==> config.mk <==
export PLATFORM = ihp-sg13g2
export DESIGN_NAME = ring_fifo_flat
export DESIGN_NICKNAME = d
export VERILOG_FILES = /design/src/rtl/ring_fifo_pkg.sv /design/src/rtl/ring_fifo_if.sv /design/src/rtl/ring_fifo_mem.sv /design/src/rtl/ring_fifo.sv /design/src/flat_wrapper.sv
export SDC_FILE = /design/constraint.sdc
export NUM_CORES = 1
export LEC_CHECK = 0
export BUFFER_PORTS_ARGS = -buffer_cell sg13g2_buf_2
export CAP_MARGIN = 5
export CORE_UTILIZATION = 45
export CTS_CLUSTER_SIZE = 6
export DETAILED_ROUTE_END_ITERATION = 8
export MAX_ROUTING_LAYER = Metal4
export SLEW_MARGIN = 0
export SYNTH_ARGS = -nofsm -noshare
export SYNTH_HDL_FRONTEND = slang
export SYNTH_SLANG_ARGS = --single-unit
==> constraint.sdc <==
create_clock -name clk -period 2 [get_ports clk]
set_clock_uncertainty 0.05 [all_clocks]
set_input_delay 0.1 -clock clk [delete_from_list [all_inputs] [get_ports clk]]
set_output_delay 0.1 -clock clk [all_outputs]
set_load 0.005 [all_outputs]
==> src/rtl/ring_fifo_pkg.sv <==
// ring_fifo_pkg -- shared constants and sizing helpers for ring_fifo | rev 1.0
`default_nettype none

package ring_fifo_pkg;

  localparam int unsigned c_data_w = 8;
  localparam int unsigned c_addr_w = 4;

  function automatic int unsigned fifo_depth(input int unsigned addr_w);
    return 32'd1 << addr_w;
  endfunction

  // Pointers and occupancy carry one extra bit so full and empty stay distinct.
  function automatic int unsigned ptr_width(input int unsigned addr_w);
    return addr_w + 32'd1;
  endfunction

  localparam int unsigned c_depth = fifo_depth(c_addr_w);
  localparam int unsigned c_ptr_w = ptr_width(c_addr_w);

endpackage

`default_nettype wire

==> src/rtl/ring_fifo_if.sv <==
// ring_fifo_if -- data/handshake/status bundle; almost_full only with RING_FIFO_AFULL_EN | rev 1.0
`default_nettype none

interface ring_fifo_if #(
  parameter int unsigned DATA_W = 8,
  parameter int unsigned ADDR_W = 4
);
  logic [DATA_W-1:0] in;
  logic              wen;
  logic              ren;
  logic              clr_err;
  logic [DATA_W-1:0] out;
  logic              available;
  logic              full;
  logic              empty;
  logic [ADDR_W:0]   count;
  logic              overflow;
  logic              underflow;
`ifdef RING_FIFO_AFULL_EN
  logic              almost_full;
`endif

  modport master (
    output in, wen, ren, clr_err,
`ifdef RING_FIFO_AFULL_EN
    input  almost_full,
`endif
    input  out, available, full, empty, count, overflow, underflow
  );

  modport slave (
    input  in, wen, ren, clr_err,
`ifdef RING_FIFO_AFULL_EN
    output almost_full,
`endif
    output out, available, full, empty, count, overflow, underflow
  );

endinterface

`default_nettype wire

==> src/rtl/ring_fifo_mem.sv <==
// ring_fifo_mem -- DATA_W x 2**ADDR_W simple dual-port RAM, registered read, no reset | rev 1.0
`default_nettype none

module ring_fifo_mem
  import ring_fifo_pkg::*;
#(
  parameter int unsigned DATA_W = c_data_w,
  parameter int unsigned ADDR_W = c_addr_w
) (
  input  wire logic              clk,
  input  wire logic              we,
  input  wire logic [ADDR_W-1:0] wr_addr,
  input  wire logic [DATA_W-1:0] wr_data,
  input  wire logic              re,
  input  wire logic [ADDR_W-1:0] rd_addr,
  output logic      [DATA_W-1:0] rd_data
);

  localparam int unsigned DEPTH = fifo_depth(ADDR_W);

  logic [DATA_W-1:0] r_mem [DEPTH];
  logic [DATA_W-1:0] r_rd_data;

  // Read-before-write: a pop and push on the same slot returns the old word.
  always_ff @(posedge clk) begin
    if (we) r_mem[wr_addr] <= wr_data;
    if (re) r_rd_data <= r_mem[rd_addr];
  end

  assign rd_data = r_rd_data;

endmodule

`default_nettype wire

==> src/rtl/ring_fifo.sv <==
// ring_fifo -- parametrised ring buffer with status and sticky error flags;
// optional almost_full output under RING_FIFO_AFULL_EN | rev 1.0
`default_nettype none

module ring_fifo
  import ring_fifo_pkg::*;
#(
  parameter int unsigned DATA_W = c_data_w,
  parameter int unsigned ADDR_W = c_addr_w
`ifdef RING_FIFO_AFULL_EN
  , parameter int unsigned AFULL_LVL = fifo_depth(ADDR_W) - 2
`endif
) (
  input wire logic   clk,
  input wire logic   rst,
  ring_fifo_if.slave bus
);

  localparam int unsigned DEPTH = fifo_depth(ADDR_W);
  localparam int unsigned PTR_W = ptr_width(ADDR_W);

  logic [PTR_W-1:0]  r_wr_ptr;
  logic [PTR_W-1:0]  r_rd_ptr;
  logic              r_available;
  logic              r_overflow;
  logic              r_underflow;
  logic              r_out_loaded;
  logic [PTR_W-1:0]  w_count;
  logic              w_empty;
  logic              w_full;
  logic              w_pop;
  logic              w_push;
  logic [DATA_W-1:0] w_rd_data;

  assign w_count = r_wr_ptr - r_rd_ptr;
  assign w_empty = (w_count == '0);
  assign w_full  = (w_count == PTR_W'(DEPTH));
  assign w_pop   = bus.ren && !w_empty;
  assign w_push  = bus.wen && (!w_full || w_pop);

  ring_fifo_mem #(
    .DATA_W (DATA_W),
    .ADDR_W (ADDR_W)
  ) u_mem (
    .clk     (clk),
    .we      (w_push),
    .wr_addr (r_wr_ptr[ADDR_W-1:0]),
    .wr_data (bus.in),
    .re      (w_pop),
    .rd_addr (r_rd_ptr[ADDR_W-1:0]),
    .rd_data (w_rd_data)
  );

  always_ff @(posedge clk or posedge rst) begin
    if (rst) begin
      r_wr_ptr     <= '0;
      r_rd_ptr     <= '0;
      r_available  <= 1'b0;
      r_overflow   <= 1'b0;
      r_underflow  <= 1'b0;
      r_out_loaded <= 1'b0;
    end else begin
      if (w_push) r_wr_ptr <= r_wr_ptr + PTR_W'(1);
      if (w_pop)  r_rd_ptr <= r_rd_ptr + PTR_W'(1);
      r_available  <= w_pop;
      r_out_loaded <= r_out_loaded | w_pop;
      // A fresh error event outranks a clear in the same cycle.
      if (bus.wen && !w_push)     r_overflow <= 1'b1;
      else if (bus.clr_err)       r_overflow <= 1'b0;
      if (bus.ren && w_empty)     r_underflow <= 1'b1;
      else if (bus.clr_err)       r_underflow <= 1'b0;
    end
  end

`ifdef RING_FIFO_AFULL_EN
  logic             r_almost_full;
  logic [PTR_W-1:0] w_count_next;

  always_comb begin
    w_count_next = w_count;
    case ({w_push, w_pop})
      2'b10:   w_count_next = w_count + PTR_W'(1);
      2'b01:   w_count_next = w_count - PTR_W'(1);
      default: w_count_next = w_count;
    endcase
  end

  always_ff @(posedge clk or posedge rst) begin
    if (rst) r_almost_full <= 1'b0;
    else     r_almost_full <= (w_count_next >= PTR_W'(AFULL_LVL));
  end

  assign bus.almost_full = r_almost_full;
`endif

  // The RAM read register has no reset, so out is forced to 0 until the first pop.
  assign bus.out       = r_out_loaded ? w_rd_data : '0;
  assign bus.available = r_available;
  assign bus.full      = w_full;
  assign bus.empty     = w_empty;
  assign bus.count     = w_count;
  assign bus.overflow  = r_overflow;
  assign bus.underflow = r_underflow;

endmodule

`default_nettype wire

==> src/flat_wrapper.sv <==
// flat-port wrapper written by rule: the top's interface ports become plain ports
module ring_fifo_flat import ring_fifo_pkg::*;
#(
  parameter int unsigned DATA_W = c_data_w,
  parameter int unsigned ADDR_W = c_addr_w

)
  (clk, rst, bus_in, bus_wen, bus_ren, bus_clr_err, bus_out, bus_available, bus_full, bus_empty, bus_count, bus_overflow, bus_underflow);
  ring_fifo_if #(.DATA_W(DATA_W), .ADDR_W(ADDR_W)) bus_i ();
  input wire logic clk;
  input wire logic rst;
  input wire logic [$bits(bus_i.in)-1:0] bus_in;
  input wire logic [$bits(bus_i.wen)-1:0] bus_wen;
  input wire logic [$bits(bus_i.ren)-1:0] bus_ren;
  input wire logic [$bits(bus_i.clr_err)-1:0] bus_clr_err;
  output wire logic [$bits(bus_i.out)-1:0] bus_out;
  output wire logic [$bits(bus_i.available)-1:0] bus_available;
  output wire logic [$bits(bus_i.full)-1:0] bus_full;
  output wire logic [$bits(bus_i.empty)-1:0] bus_empty;
  output wire logic [$bits(bus_i.count)-1:0] bus_count;
  output wire logic [$bits(bus_i.overflow)-1:0] bus_overflow;
  output wire logic [$bits(bus_i.underflow)-1:0] bus_underflow;
  assign bus_i.in = bus_in;
  assign bus_i.wen = bus_wen;
  assign bus_i.ren = bus_ren;
  assign bus_i.clr_err = bus_clr_err;
  assign bus_out = bus_i.out;
  assign bus_available = bus_i.available;
  assign bus_full = bus_i.full;
  assign bus_empty = bus_i.empty;
  assign bus_count = bus_i.count;
  assign bus_overflow = bus_i.overflow;
  assign bus_underflow = bus_i.underflow;
  ring_fifo #(.DATA_W(DATA_W), .ADDR_W(ADDR_W)) u_core (.clk(clk), .rst(rst), .bus(bus_i));
endmodule
==> results.py <==
metrics = {
    "power_and_ir_drop": {
        "switchingPower_w": 0.00296,
        "combPwrFrac_pct": 27.4,
        "sw_frac_of_total_pct": 21.6,
        "p_leak_nw": 936,
        "p_int_w": 0.0108,
        "ir_drop_mv": 9.58,
        "cellPowerDensity_nw_per_um2": 837,
        "seqPwrFrac_pct": 47.7,
        "clock_power_share_pct": 24.9,
    },
    "outcome": {
        "violations": "max-fanout violations",
        "run_status": "finished, violations left",
    },
    "sta": {
        "fin_crit_sh_pct": 92.0,
        "setup_viol": 0,
        "slew_headroom_pct": 81.5,
        "max_freq_mhz": 543,
        "setup_tns_ns": 0,
        "slew_viol_final": 0,
        "period_needed_ns": 1.84,
        "rsz0062_at_grt": "no",
        "worstMarginPinSlew_ns": 0.465,
        "hold-worst-slack_ns": 0.0420,
        "hold_violations": 0,
        "drv_fanout": 1,
    },
    "clocking": {
        "htreeDepth": 5,
        "clock_latency_ns": 0.37,
        "clockBufferDepth": 3,
        "tritoncts": "done",
        "cts_buffers": 49,
        "path_clk_slew_ns": 0.02,
        "root_buffer": "buf_8",
        "numClockSinks": 150,
    },
    "floorplanning": {
        "die_area_sq_um": 43100,
        "tapcell.inserted": 0,
        "rows": 45,
        "initial_utilization_pct": 45.7,
        "design.core.area_sq_um": 29300,
        "io_pins": 31,
        "die_y_microns": 208,
        "die_x_microns": 208,
    },
    "worst_setup_path": {
        "startpoint_type": "flip-flop",
        "critical_path.top_delay_family": "buffers and inverters",
        "setup.worst_path.end_class": "flip-flop",
        "cp.arrival_ns": 2.04,
        "r2r_setup_slack_ns": 0.16,
        "worst-setup-path-type": "reg -> reg",
        "reg2reg_to": "u_core.u_mem.rd_data[0]",
        "reg2reg_depth": 6,
        "worst_path_largest_cell_delay_ns": 0.39,
        "critPathBufInv": 3,
        "worst_ep_required_time_ns": 2.20,
        "worstPathMaxFanout": 8,
        "slowest_stage": "buf_1",
        "crit_chain": "buf_1 -> buf_1 -> buf_1 -> mux4_1 -> mux4_1 -> mux2_1",
        "r2r-start": "u_core.r_rd_ptr[0]",
        "cp.depth": 6,
        "crit_start": "u_core.r_rd_ptr[0]",
        "cpMostUsedCell": "buf_1",
        "endpoint": "u_core.u_mem.rd_data[0]",
    },
    "global_routing": {
        "grt_max_degree": 17,
        "first_global_vias": 4848,
        "grt_antenna_before_repair": 0,
        "grt-ovfl-total": 0,
        "track_usage_pct": 10.2,
        "grt_pass1_wl_mm": 35.2,
    },
    "yosys": {
        "synth_top_area_share_pct": 54.8,
        "yosysWarningCount": 1,
        "synthTopCellsByArea": "dfrbpq_1, mux2_1, mux4_1",
        "syn_area_sq_um": 13400,
        "synth_top_area_cell": "dfrbpq_1",
        "synth_cell_types": 34,
        "avgSynthCellArea_sq_um": 26.7,
        "seq_area_frac_synth_pct": 54.8,
        "ys_ff_latch": 150,
        "syn_inst": 503,
    },
    "layout": {
        "n_antenna_cell": 0,
        "regArea_sq_um": 7350,
        "areaGrowthSynthToFinish_pct": 22.6,
        "fin_area_sq_um": 16400,
        "finalNetCount": 763,
        "drive_above_1_share_pct": 15.8,
        "multi_input_area_sq_um": 5220,
        "fillers": 1459,
    },
    "route": {
        "first_pass_iters": 4,
        "wl_metal2_mm": 12.8,
        "routed_wl_mm": 23.2,
        "route.vias.total": 4471,
        "first_iter_violations": 305,
        "viasPerCell": 5.90,
        "wl_metal4_microns": 300,
        "drc": 0,
        "avgRoutedWirePerCell_microns": 30.6,
        "ant_nets": 0,
        "dr_wl_metal3_mm": 10.1,
        "routed.top_layer": "Metal4",
    },
    "placed_design": {
        "placed_area_sq_um": 14400,
        "hpwl_mm": 16.4,
        "gp_routability_congestion": 0.552,
        "portBuffers": 30,
    },
    "flow_run": {
        "cap_violations": 0,
    },
    "min_path": {
        "hold_path.class": "in -> reg",
    },
}
power groups by stage:
stage          logic, W  registers (W)  clock network, W
6_report        0.00377        0.00656           0.00342
5_1_grt         0.00407        0.00667           0.00359
4_1_cts         0.00372        0.00657           0.00345
3_5_place_dp    0.00368        0.00660                 0
3_3_place_gp    0.00364        0.00656                 0
2_1_floorplan   0.00308        0.00637                 0
Yosys cell counts:
library cell	n
a21o_1	1
a21oi_1	1
a221oi_1	1
and2_1	11
and3_1	2
and4_1	2
buf_1	26
buf_16	1
buf_2	4
buf_4	16
buf_8	12
dfrbpq_1	150
inv_1	7
inv_2	1
mux2_1	136
mux4_1	40
nand2_1	4
nand2b_1	5
nand2b_2	2
nand3_1	12
nand3b_1	2
nand4_1	15
nor2_1	5
nor2b_1	8
nor2b_2	1
nor3_1	2
nor3_2	8
nor4_1	1
nor4_2	1
o21ai_1	5
or4_1	1
tiehi	1
xnor2_1	15
xor2_1	4
routing by layer:
layer	up-vias	GRT usage [%]
Metal1	2357	-
Metal2	2060	18.6
Metal4	0	0
Metal3	54	11.6
Metal5	-	-
metrics by stage:
stage	setup slack, ns	util (%)	std cells	total power [W]
after floorplan	0.516	-	638	0.00945
final	0.160	56.1	758	0.0137
after global routing	0.000968	56.1	758	0.0143
after CTS	0.0595	55.0	736	0.0137
after detailed placement	0.0707	49.2	668	0.0103
after global placement	0.0977	49.2	668	0.0102
sequential cells by signal (all words and copies together) (netlist names):
name / cells
u_core.r_rd_ptr: 5
u_core.u_mem.r_mem: 128
u_core.u_mem.rd_data: 8
u_core.bus.available: 1
u_core.r_wr_ptr: 5
u_core.bus.underflow: 1
u_core.r_out_loaded: 1
u_core.bus.overflow: 1
cell families after synthesis:
kind of cell / Yosys count / share of synthesized area [%]
AND/OR/NAND/NOR: 82 / 6.51
XOR/XNOR: 19 / 2.06
buffers and inverters: 67 / 6.20
other: 1 / 0.0541
multiplexers: 176 / 29.8
AO/OA/AOI/OAI: 8 / 0.609
flip-flops: 150 / 54.8
cells in the final DEF (no fill, tap or decap), drive strengths merged, types with 4 or more instances in the layout:
cell type / count
buf: 160
dfrbpq: 150
mux2: 136
tiehi: 136
mux4: 40
inv: 18
xnor2: 15
nand4: 15
nand3: 12
and2: 11
nor3: 10
dlygate4sd3: 9
nor2b: 9
nand2b: 7
o21ai: 5
nor2: 5
xor2: 4
nand2: 4
how the worst min path moves through the flow:
stage,from,endpoint,slack [ns],depth (start not counted)
2_1_floorplan,bus_clr_err,u_core.bus.underflow,0.17,2
3_3_place_gp,u_core.bus.overflow,u_core.bus.overflow,0.23,2
3_5_place_dp,u_core.bus.overflow,u_core.bus.overflow,0.24,2
4_1_cts,bus_ren,u_core.bus.underflow,0.01,3
5_1_grt,bus_ren,u_core.bus.underflow,0.03,3
6_report,bus_ren,u_core.bus.underflow,0.04,3
layout make-up:
| cell class | instances | share of cell area, % |
|---|---|---|
| tie | 136 | 6.01 |
| multi-input combinational | 285 | 31.8 |
| inverter | 8 | 0.276 |
| sequential | 150 | 44.7 |
| timing repair buffer | 120 | 7.72 |
| clock buffer | 49 | 9.15 |
| clock inverter | 10 | 0.331 |
repair_timing:
item | in CTS | in global routing
hold endpoints to repair | 24 | 0
hold buffers | 9 | 0
setup endpoints to repair | 0 | 87
resized for setup | 0 | 4
setup buffers | 0 | 22
tightest hold or removal path, stage by stage:
cell,delay [ns]
buf_2,0.07
buf_1,0.13
a21o_1,0.12
No activity file was read; power rests on OpenSTA's default activity.
